### config.mk
export PLATFORM = ihp-sg13g2
export DESIGN_NAME = syscall_unit
export DESIGN_NICKNAME = d
export VERILOG_FILES = /design/src/rtl/syscall_unit_pkg.sv /design/src/rtl/syscall_unit_hex_ascii.sv /design/src/rtl/syscall_unit.sv
export SDC_FILE = /design/constraint.sdc
export NUM_CORES = 1
export LEC_CHECK = 0
export BUFFER_PORTS_ARGS = -buffer_cell sg13g2_buf_2
export CAP_MARGIN = 20
export CORE_UTILIZATION = 50
export DETAILED_ROUTE_END_ITERATION = 16
export PLACE_DENSITY = 0.72
export SLEW_MARGIN = 20
export SYNTH_ARGS = -nofsm -noshare
export SYNTH_HDL_FRONTEND = slang
export SYNTH_SLANG_ARGS = --single-unit
### constraint.sdc
create_clock -name clk -period 3.8 [get_ports clk]
set_input_delay 0.76 -clock clk [delete_from_list [all_inputs] [get_ports clk]]
set_output_delay 0.76 -clock clk [all_outputs]
set_load 0.01 [all_outputs]
### src/rtl/syscall_unit_pkg.sv
// Shared definitions for the SYSCALL service unit: service codes, the FSM
// state encoding and a helper that recognises the supported services.
package syscall_unit_pkg;

   localparam logic [31:0] SYS_PRINT_STR  = 32'd4;
   localparam logic [31:0] SYS_EXIT       = 32'd10;
   localparam logic [31:0] SYS_PRINT_CHAR = 32'd11;
   localparam logic [31:0] SYS_PRINT_HEX  = 32'd34;

   typedef enum logic [2:0] {
      ST_IDLE,
      ST_STR_REQ,
      ST_STR_WAIT,
      ST_STR_EMIT,
      ST_CHAR_EMIT,
      ST_HEX_EMIT,
      ST_DONE,
      ST_HALTED
   } state_t;

   // True for the service codes the unit acts on; anything else is a no-op.
   function automatic logic is_service(input logic [31:0] code);
      return (code == SYS_PRINT_STR) || (code == SYS_EXIT) ||
             (code == SYS_PRINT_CHAR) || (code == SYS_PRINT_HEX);
   endfunction

endpackage

### src/rtl/syscall_unit_hex_ascii.sv
// Nibble to uppercase ASCII hex digit ('0'-'9', 'A'-'F'); purely combinational
// so debug/trace logic can reuse it.
module hex_ascii (
   input  logic [3:0] nibble,
   output logic [7:0] ascii
);

   // 0-9 map onto 0x30-0x39, 10-15 onto 0x41-0x46.
   always_comb begin
      ascii = (nibble < 4'd10) ? {4'h3, nibble} : (8'h37 + {4'h0, nibble});
   end

endmodule

### src/rtl/syscall_unit.sv
// SYSCALL service unit: print_string, print_char, print_hex and exit.
// Characters leave on a valid/ready stream; the pipeline is stalled while a
// service runs and a sticky halt is raised by exit.
import syscall_unit_pkg::*;

module syscall_unit #(
   parameter int MAX_STR_LEN = 256,
   parameter bit BIG_ENDIAN  = 1'b1
) (
   input  logic        clk,
   input  logic        rst,
   input  logic        syscall,
   input  logic [31:0] v0,
   input  logic [31:0] a0,
   output logic        stall,
   output logic        halt,
   output logic        mem_rd,
   output logic [31:0] mem_addr,
   input  logic [31:0] mem_rdata,
   output logic [7:0]  char_data,
   output logic        char_valid,
   input  logic        char_ready
);

   localparam int CNT_W = $clog2(MAX_STR_LEN + 1);
   localparam logic [CNT_W-1:0] COUNT_MAX = CNT_W'(MAX_STR_LEN);

   state_t            state;
   logic [31:0]       arg_q;
   logic [31:0]       ptr_q;
   logic [CNT_W-1:0]  count_q;
   logic [2:0]        digit_q;

   logic              trigger;
   logic              handshake;
   logic [31:0]       next_ptr;
   logic [1:0]        lane;
   logic [7:0]        str_byte;
   logic [2:0]        next_digit;
   logic [2:0]        hex_idx;
   logic [31:0]       hex_src;
   logic [3:0]        hex_nibble;
   logic [7:0]        hex_char;

   assign trigger   = (state == ST_IDLE) && syscall && is_service(v0);
   assign handshake = char_valid && char_ready;
   assign next_ptr  = ptr_q + 32'd1;
   assign next_digit = digit_q + 3'd1;

   // Stall the pipeline whenever a service is active, and already in the
   // IDLE cycle that accepts a valid code so the SYSCALL does not slip past.
   assign stall = trigger || ((state != ST_IDLE) && (state != ST_DONE));
   assign halt  = (state == ST_HALTED);

   // Pick the addressed byte out of the returned word; lane 3 is the MSB.
   always_comb begin
      // NOTE: every combinational output gets a default first so no path
      // leaves it unassigned and a latch is never inferred.
      str_byte = 8'h00;
      lane     = BIG_ENDIAN ? ~ptr_q[1:0] : ptr_q[1:0];
      case (lane)
         2'd0: str_byte = mem_rdata[7:0];
         2'd1: str_byte = mem_rdata[15:8];
         2'd2: str_byte = mem_rdata[23:16];
         2'd3: str_byte = mem_rdata[31:24];
      endcase
   end

   // Select the nibble for the digit about to be loaded: the top nibble of
   // a0 at the trigger, otherwise the one after the digit being shown.
   always_comb begin
      hex_src    = (state == ST_IDLE) ? a0 : arg_q;
      hex_idx    = (state == ST_IDLE) ? 3'd0 : next_digit;
      hex_nibble = hex_src[{~hex_idx, 2'b00} +: 4];
   end

   hex_ascii u_hex_ascii (
      .nibble (hex_nibble),
      .ascii  (hex_char)
   );

   // Service FSM with registered memory-request and stream outputs.
   always_ff @(posedge clk or posedge rst) begin
      // NOTE: sequential state uses non-blocking assignments so every
      // register samples the pre-edge values regardless of statement order.
      if (rst) begin
         state      <= ST_IDLE;
         arg_q      <= '0;
         ptr_q      <= '0;
         count_q    <= '0;
         digit_q    <= '0;
         mem_rd     <= 1'b0;
         mem_addr   <= '0;
         char_data  <= '0;
         char_valid <= 1'b0;
      end else begin
         case (state)
            ST_IDLE: begin
               if (trigger) begin
                  arg_q   <= a0;
                  ptr_q   <= a0;
                  count_q <= '0;
                  digit_q <= '0;
                  case (v0)
                     SYS_PRINT_STR: begin
                        mem_rd   <= 1'b1;
                        mem_addr <= {a0[31:2], 2'b00};
                        state    <= ST_STR_REQ;
                     end
                     SYS_PRINT_CHAR: begin
                        char_data  <= a0[7:0];
                        char_valid <= 1'b1;
                        state      <= ST_CHAR_EMIT;
                     end
                     SYS_PRINT_HEX: begin
                        char_data  <= hex_char;
                        char_valid <= 1'b1;
                        state      <= ST_HEX_EMIT;
                     end
                     // trigger only fires for known codes, so this is exit
                     default: state <= ST_HALTED;
                  endcase
               end
            end
            ST_STR_REQ: begin
               mem_rd <= 1'b0;
               state  <= ST_STR_WAIT;
            end
            ST_STR_WAIT: begin
               if ((str_byte == 8'h00) || (count_q == COUNT_MAX)) begin
                  state <= ST_DONE;
               end else begin
                  char_data  <= str_byte;
                  char_valid <= 1'b1;
                  state      <= ST_STR_EMIT;
               end
            end
            ST_STR_EMIT: begin
               if (handshake) begin
                  char_valid <= 1'b0;
                  ptr_q      <= next_ptr;
                  if (count_q != COUNT_MAX) count_q <= count_q + 1'b1;
                  // the word is fetched again for every character
                  mem_rd     <= 1'b1;
                  mem_addr   <= {next_ptr[31:2], 2'b00};
                  state      <= ST_STR_REQ;
               end
            end
            ST_CHAR_EMIT: begin
               if (handshake) begin
                  char_valid <= 1'b0;
                  state      <= ST_DONE;
               end
            end
            ST_HEX_EMIT: begin
               if (handshake) begin
                  if (digit_q == 3'd7) begin
                     char_valid <= 1'b0;
                     state      <= ST_DONE;
                  end else begin
                     digit_q   <= next_digit;
                     char_data <= hex_char;
                  end
               end
            end
            // one stall-free cycle lets the PC move past the SYSCALL
            ST_DONE:   state <= ST_IDLE;
            ST_HALTED: state <= ST_HALTED;
         endcase
      end
   end

endmodule

# == Yosys cells after proc, flatten, opt, wreduce, memory -nomap -nowiden ==
# Cells that the tools add are included.
# totals
ff_bits,121
elab_cells,120
# op_classes
order_cmp,1
n_bitwise,2
n_addsub,4
n_mux,44
n_reduce_logical,29
eq_ne,30
shifts,1
# op_table
operator,n
$mux W32,6
$pmux W32 S2,2
$eq A32 B4 Y1 const B,2
$mux W8,5
$add A32 B1 Y32 const B,1
$eq A32 B3 Y1 const B,1
$eq A32 B6 Y1 const B,1
$pmux W8 S4,1
$shiftx A32 B6 Y4,1
$mux W3,10
$mux W9,3
$pmux W3 S8,1
$pmux W8 S3,1
$ne A2 B2 Y1 const B,9
$pmux W9 S2,1
$pmux W8 S2,1
$reduce_and A4 Y1,4
$eq A3 B3 Y1 const B,5
$add A9 B1 Y9 const B,1
$eq A9 B9 Y1 const B,1
$mux W1,9
$ne A9 B9 Y1 const B,1
$pmux W3 S3,1
$reduce_bool A3 Y1,3
other kinds (28),40

# == Depth between registers and ports, before layout ==
# Gate-level depths: netlist of run 1.
# logic_depth
ltp_word,9
ltp_mapped,11
depth_no_buf,7

# == By module ==
# Synthesis of run 1 repeated with hierarchy kept, for this count alone.
# hier_totals
hier_cells,873
area_unflattened_um2,13723.1
# by_module_without_submodules
mod,n_inst,cells_each,area_per_inst_um2
syscall_unit,1,860,13601.5
hex_ascii,1,13,121.6

# == Worst setup path after synthesis of run 1 ==
# OpenSTA, ideal clock, no wires.
# synth_timing
path_type,in2out
start,in v0[31]
end,out stall
slack_ps,1486
required_ps,3040
stages,7
n_path_buf,2
arrival_ps,1554
path_cell_list,nor4_1 > nand4_1 > buf_1 > nor3_1 > a21oi_1 > buf_4 > a21oi_1
# synth_via
elab_chain_len,6
elab_cells_between_ends,9
cone_classes,4 x eq/ne; 5 x reduce/logical
# synth_lines
item,line_no,text
start: declaration,syscall_unit.sv:13,"input logic [31:0] v0,"
$eq A32 B3 Y1 / $eq A32 B4 Y1 (equally long branches),syscall_unit_pkg.sv:23,return (code == SYS_PRINT_STR) || (code == SYS_EXIT) ||
$logic_or A1 B1 Y1 (2 in a row),syscall_unit_pkg.sv:23,
$logic_or A1 B1 Y1 (*),syscall_unit_pkg.sv:24,(code == SYS_PRINT_CHAR) || (code == SYS_PRINT_HEX);
$logic_and A1 B1 Y1 (*),syscall_unit.sv:45,assign trigger = (state == ST_IDLE) && syscall && is_service(v0);
$logic_or A1 B1 Y1 (*),syscall_unit.sv:52,assign stall = trigger || ((state != ST_IDLE) && (state != ST_DONE));
end: declaration,syscall_unit.sv:15,"output logic stall,"
# Every way passes the cells marked *; elsewhere a longest branch is shown, timed or not.

# == Worst setup path in the final report of run 1 ==
# layout_timing
start,in v0[29]
end,out stall
# Same word-level chain as after synthesis.

==> results of run 1 <==
-- metrics by stage --
stage                     hold WS, ns  utilization  instances  cell area (µm²)  setup WS [ns]
after CTS                      0.2863       0.6091       1029            16300          1.201
final                          0.2850       0.6091       1029            16300          1.200
after global routing           0.3067       0.6091       1029            16300          1.038
after detailed placement       0.2787       0.5510        971            14750          1.005
after global placement         0.2754       0.5510        971            14750          1.060
after floorplan                0.2626            -        825            13610         0.7934
-- cell usage in the layout (no fill, tap or decap), types with 4 or more instances in the layout --
cell type / instances
sg13g2_nor2_1: 54
sg13g2_buf_1: 77
sg13g2_nand3_1: 28
sg13g2_a21o_1: 21
sg13g2_nor4_1: 14
sg13g2_or2_1: 17
sg13g2_a22oi_1: 25
sg13g2_and2_1: 17
sg13g2_o21ai_1: 73
sg13g2_nand3b_1: 5
sg13g2_nor2b_1: 17
sg13g2_nand2_1: 53
sg13g2_nand2b_1: 9
sg13g2_xnor2_1: 17
sg13g2_mux2_1: 80
sg13g2_buf_8: 33
sg13g2_a221oi_1: 6
sg13g2_nand4_1: 20
sg13g2_and4_1: 4
sg13g2_and3_1: 6
sg13g2_a21oi_1: 74
sg13g2_buf_2: 145
sg13g2_nor4_2: 6
sg13g2_buf_16: 16
sg13g2_nor3_1: 19
sg13g2_dfrbpq_1: 119
sg13g2_inv_1: 38
sg13g2_xor2_1: 10
sg13g2_mux4_1: 12
-- state kept, by name, summed over array words and instances (netlist names) --
signal      cells
state           3
char_valid      1
digit_q         3
ptr_q          32
count_q         9
mem_addr       30
char_data       8
mem_rd          1
arg_q          32
-- synthesized netlist by cell type (19+ instances only) --
cell type	count	area, µm²
sg13g2_inv_1	29	157.9
sg13g2_a21oi_1	74	671.3
sg13g2_nand2_1	53	384.7
sg13g2_a21o_1	21	266.7
sg13g2_a22oi_1	25	271.2
sg13g2_dfrbpq_1	119	5830
sg13g2_nor3_1	19	172.4
sg13g2_nand3_1	28	254.0
sg13g2_nand4_1	20	217.7
sg13g2_o21ai_1	73	662.3
sg13g2_buf_1	54	391.9
sg13g2_nor2_1	54	391.9
sg13g2_mux2_1	80	1452
-- metal layers --
metal | routed length (µm) | global-route usage
Metal5 | 21 | 0
Metal4 | 764 | 0.0005536
Metal3 | 13510 | 0.1613
Metal2 | 15720 | 0.2445
-- worst max-delay path, stage by stage --
cell and delay [ns]:
sg13g2_buf_2 0.06, sg13g2_nor4_1 0.17, sg13g2_nand4_1 0.35, sg13g2_nor3_1 0.17
sg13g2_a21oi_1 0.13, sg13g2_a21oi_1 0.10, sg13g2_buf_2 0.10
-- cell families (layout without fill, tap and decap cells) --
logic type,count (synthesis),count (layout),synth area share
AND/OR/NAND/NOR,280,280,0.1907
AO/OA/AOI/OAI,199,199,0.1440
flip-flops,119,119,0.4285
buffers and inverters,106,310,0.06721
multiplexers,92,92,0.1403
XOR/XNOR,27,27,0.02881
other,1,2,0.0005334
-- cell type report --
cell class | instances | area [µm²]
Multi-Input combinational cell | 598 | 6855
Sequential cell | 119 | 5830
Clock inverter | 9 | 48.99
Clock buffer | 49 | 1504
Fill cell | 1396 | 10460
Tie cell | 2 | 14.52
Inverter | 29 | 157.9
Timing Repair Buffer | 223 | 1889
-- worst max path at each step --
stage          startpoint        end  slack (ns)
2_1_floorplan         rst   arg_q[0]        0.79
3_5_place_dp       v0[29]   ptr_q[3]        1.01
3_3_place_gp       v0[31]  ptr_q[14]        1.06
4_1_cts            v0[29]      stall        1.20
5_1_grt            v0[29]      stall        1.04
6_report           v0[29]      stall        1.20
-- where the power goes --
| group | switching, mW | internal, mW |
|---|---|---|
| combinational | 0.731 | 0.669 |
| clock | 0.507 | 1.25 |
| sequential | 0.210 | 2.21 |
==> metrics.txt, run 1 <==
launch instance of the worst min-delay path mem_rd; overall die height 200.0 µm; fmax 0.3846 GHz; total gr overflow 0; Tap Cells 0; worst r2r dst char_data[1]; part of the cycle the worst path needs 0.6843; synthesis-stage register bit count 119; floorplan core area 26760 µm²; Clock Tree Root sg13g2_buf_8; Warnings, synthesis 1; dpl hpwl 23470 µm; mean instance size in the synthesized netlist 16.51 µm²; Worst setup EP type output port; final hold violation count 0; max-capacitance violation count 0; Netlist cell types 37; first-pass GRT wire length 45820 µm; post-route minimum period 2.600 ns; relative slew slack 0.7279; Starting Density 0.5084; total clock buffers created by CTS 49; 1st-iter DRT viols 439; global placement routability congestion 0.4895; startpoint of the most critical register-to-register path ptr_q[0]; worst setup path class input port to output port; number of remaining DRC errors 0; Avg Vias per Cell 6.508; # resized after CTS 0; Synth Cell Area 13610 µm²; reg2reg path depth 10; DIE AREA 39980 µm²; path class of the lowest-slack min-delay path flip-flop to flip-flop; vias after detailed routing 6697; violated checks max-fanout violations; total setup violations reported at the end of the flow 0; pwr/cell area 342.5 nW/µm²; result of the run finished with violations; Final Net Count 1122; I/O pin cnt 144; post-CTS setup buffer count 0; number of optimization iterations in the first detailed-route pass 5; endpoint required time on the critical path 3.04 ns; number of global-route vias before repair 6783; transition time of the tightest slew-check pin 0.6822 ns; Worst Hold Path Cells 2; floorplan die width 200.0 µm; PortBufs 141; count of inserted antenna diode cells 0; detail-routed net length per standard cell 29.18 µm; highest fanout seen on the critical path 6; pins over their fanout limit 1; number of slew-limit violations in the final report 0; clock tree from TritonCTS built; share of final-layout standard cells stronger than drive strength 1 0.2021; wirelength, routed 30020 µm; maximum number of pins on one net before global-route repair 17; RSZ-0062 raised after global routing false; synthesized netlist cell count 824; Worst Hold Path EP mem_rd; CTS max path bufs 3; worst setup skew after layout 0.009579 ns; antenna violations before repair 0; R2R Setup Slk 1.52 ns; num rows 43; prevailing post-synth register cell sg13g2_dfrbpq_1; clock-pin slew reported for the worst setup and hold paths after clock tree synthesis 0.03 ns; CTS H-Tree Depth 5; total number of clock tree sinks 119; data arrival time of the worst path 1.84 ns; proportion of synthesized chip area in sequential cells 0.4285; leak pwr 759.6 nW; global router's overall resource usage 0.09957; total negative slack 0 ns; total design power 5.582 mW; hold buffers post-CTS 0; antenna-violating nets left 0; worst-skew pair later-pin latency 0.37 ns; startpoint class of the critical path input port; area overhead of the layout relative to synthesis 19.79%; Peak supply drop 3376 µV
Power figures use the tool's default switching activity.
==> run 2: changes to the inputs <==
--- a/config.mk
+++ b/config.mk
@@ -5,11 +5,12 @@
 export SDC_FILE = /design/constraint.sdc
 export NUM_CORES = 1
 export LEC_CHECK = 0
+export ABC_AREA = 1
 export BUFFER_PORTS_ARGS = -buffer_cell sg13g2_buf_2
 export CAP_MARGIN = 20
 export CORE_UTILIZATION = 50
 export DETAILED_ROUTE_END_ITERATION = 16
-export PLACE_DENSITY = 0.72
+export PLACE_DENSITY = 0.77
 export SLEW_MARGIN = 20
 export SYNTH_ARGS = -nofsm -noshare
 export SYNTH_HDL_FRONTEND = slang
==> constraint.sdc (replaced) <==
create_clock -name clk -period 2.2 [get_ports clk]
set_input_delay 0.44 -clock clk [delete_from_list [all_inputs] [get_ports clk]]
set_output_delay 0.44 -clock clk [all_outputs]
set_load 0.01 [all_outputs]
==> metrics.txt, run 2 <==
Clock Tree Root sg13g2_buf_8; endpoint required time on the critical path 2.44 ns; violated checks max-fanout violations, negative setup slack; total clock buffers created by CTS 49; maximum number of pins on one net before global-route repair 17; max-capacitance violation count 0; fmax 0.4227 GHz; Synth Cell Area 11790 µm²; number of remaining DRC errors 0; multiplexer fraction of the synthesized cell area 0.04463; number of global-route vias before repair 6376; result of the run finished with violations; total negative slack -1.799 ns; worst hold slack 0.2821 ns; CTS H-Tree Depth 5; pins over their fanout limit 1; floorplan die width 188.6 µm; synthesis-stage register bit count 119; simple logic cell fraction of the synthesized area 0.2159; Tap Cells 0; dpl ws -0.08627 ns; dpl hpwl 20520 µm; number of optimization iterations in the first detailed-route pass 5; clock-pin slew reported for the worst setup and hold paths after clock tree synthesis 0.02 ns; worst-skew pair later-pin latency 0.37 ns; overall die height 188.6 µm; Worst setup EP type flip-flop; path class of the lowest-slack min-delay path input port to flip-flop; cell type with the highest aggregate area in the netlist sg13g2_dfrbpq_1; data arrival time of the worst path 2.60 ns; RSZ-0062 raised after global routing true; post-route minimum period 2.366 ns; floorplan core area 23150 µm²; leak pwr 590.7 nW; area share of xor/xnor cells in the synthesized design 0.01108; non-filler cells in the finished layout 1085; Metal2 usage 0.2448; worst setup skew after layout 0.01349 ns; Metal3 track utilization from global routing 0.1606; Peak supply drop 12750 µV; part of the cycle the worst path needs 1.075; worst setup path class flip-flop to flip-flop; synthesized netlist cell count 809; PortBufs 141; biggest registers after layout arg_q x32, ptr_q x32, mem_addr x30; global placement routability congestion 0.5829; pwr/cell area 663.8 nW/µm²; leading cell type in the layout, fill and taps excluded sg13g2_buf_2; hold buffers post-CTS 0; commonest cells after routing, fill and taps aside 154 x sg13g2_buf_2, 118 x sg13g2_dfrbpq_1, 112 x sg13g2_inv_1; Starting Density 0.5092; worst setup margin -0.1655 ns; antenna violations before repair 0; wirelength, routed 26370 µm; prevailing post-synth register cell sg13g2_dfrbpq_1; startpoint class of the critical path flip-flop; highest fanout seen on the critical path 3; vias after detailed routing 6408; total number of clock tree sinks 119; clock tree from TritonCTS built; global routing's busiest layer Metal2; area overhead of the layout relative to synthesis 30.76%; global router's overall resource usage 0.09912; detail-routed net length per standard cell 24.30 µm; Netlist cell types 25; number of slew-limit violations in the final report 0; total gr overflow 0; final hold violation count 0; DIE AREA 35550 µm²; antenna-violating nets left 0; proportion of synthesized chip area in sequential cells 0.4945; combinational family with the most area after synthesis simple AND/OR/NAND/NOR gates; num rows 40; final-layout fill cell count 1144; top-count cell post-synth sg13g2_dfrbpq_1; Placement Cell Area 13760 µm²; CTS max path bufs 3; mean instance size in the synthesized netlist 14.57 µm²; share of final-layout standard cells stronger than drive strength 1 0.2203; Final Net Count 1178; relative slew slack 0.8631; Metal4 global-route usage 0.0002512; total setup violations reported at the end of the flow 16; I/O pin cnt 144; Warnings, synthesis 1; number of cells in the design after placement 1020; first-pass GRT wire length 41210 µm; Avg Vias per Cell 5.906; count of inserted antenna diode cells 0; synthesized-area fraction occupied by ao, oa, aoi and oai cells 0.1621; leading cell types by total area after synthesis sg13g2_dfrbpq_1 49%, sg13g2_nand2_1 6.5%, sg13g2_a21oi_1 6.2%; 1st-iter DRT viols 339; share of the synthesized area in the top cell type 0.4945; Design Area, Final 15420 µm²; transition time of the tightest slew-check pin 0.3432 ns; Post-synth top cells 119 x sg13g2_dfrbpq_1, 106 x sg13g2_inv_1, 105 x sg13g2_nand2_1
-- run 2: worst paths after layout --
| kind | startpoint | endpoint | slack, ns | cells after the start |
|---|---|---|---|---|
| worst min-delay path | a0[24] | arg_q[24] | 0.28 | 2 |
| min in group asynchronous | rst | ptr_q[8] | 0.35 | 2 |
| worst min register to register | mem_addr[27] | mem_addr[27] | 0.28 | 2 |
| worst max-delay path | ptr_q[0] | ptr_q[29] | -0.17 | 21 |
| worst max register to register | ptr_q[0] | ptr_q[29] | -0.17 | 21 |
| max in group asynchronous | rst | char_data[7] | 1.21 | 5 |
-- run 2: kinds of logic after synthesis --
group                     count (synthesis)
and+or+nand+nor                         310
AOI/OAI and AO/OA                       199
buffers and inverters                   142
DFF                                     119
muxes                                    29
xor gates and xnor gates                  9
other                                     1
-- run 2: report_power, final --
part	internal (mW)	switching, mW
sequential	4.00	0.311
combinational	1.25	1.66
clock	2.16	0.843
-- run 2: metal layers --
| metal | wire length (µm) | part of all wire |
|---|---|---|
| Metal2 | 13400 | 0.51 |
| Metal3 | 11940 | 0.45 |
| Metal4 | 958 | 0.036 |
| Metal5 | 61 | 0.0023 |
-- run 2: what timing repair did --
action / CTS / global route
pin swaps: 2 / 6
resized for setup: 5 / 8
setup endpoints to repair: 11 / 21
setup buffers: 5 / 2
endpoints found under the hold margin: 0 / 0
-- run 2: metrics by stage --
stage               power [mW]  utilization
finish                   10.23       0.6659
global route             10.74       0.6659
CTS                      10.23       0.6636
detailed placement       7.179       0.5942
global placement         7.119       0.5942
floorplan                6.056            -
-- run 2: layout make-up --
class,instances,area [µm²],share of cell area
clock inverter,9,48.99,0.003178
timing repair buffer,253,2252,0.1461
clock buffer,49,1504,0.09756
tie,2,14.52,0.0009415
inverter,106,582.4,0.03778
multi-input combinational,547,5184,0.3362
sequential,119,5831,0.3782
-- run 2: worst max-delay path: stages, from the launching register on --
cell             delay (ns)
sg13g2_dfrbpq_1        0.19
sg13g2_nand2_2         0.06
sg13g2_nor3_2          0.11
sg13g2_nand4_1         0.16
sg13g2_buf_2           0.12
sg13g2_nor3_2          0.12
sg13g2_nand4_1         0.16
sg13g2_nor3_2          0.12
sg13g2_nand4_1         0.10
sg13g2_buf_2           0.10
sg13g2_nor3_2          0.08
sg13g2_nand4_1         0.10
sg13g2_buf_2           0.11
sg13g2_nor3_2          0.08
sg13g2_nand3_1         0.08
sg13g2_buf_4           0.10
sg13g2_nor2_2          0.06
sg13g2_buf_2           0.09
sg13g2_nor2_2          0.03
sg13g2_o21ai_1         0.12
sg13g2_nand3_1         0.09
sg13g2_o21ai_1         0.05
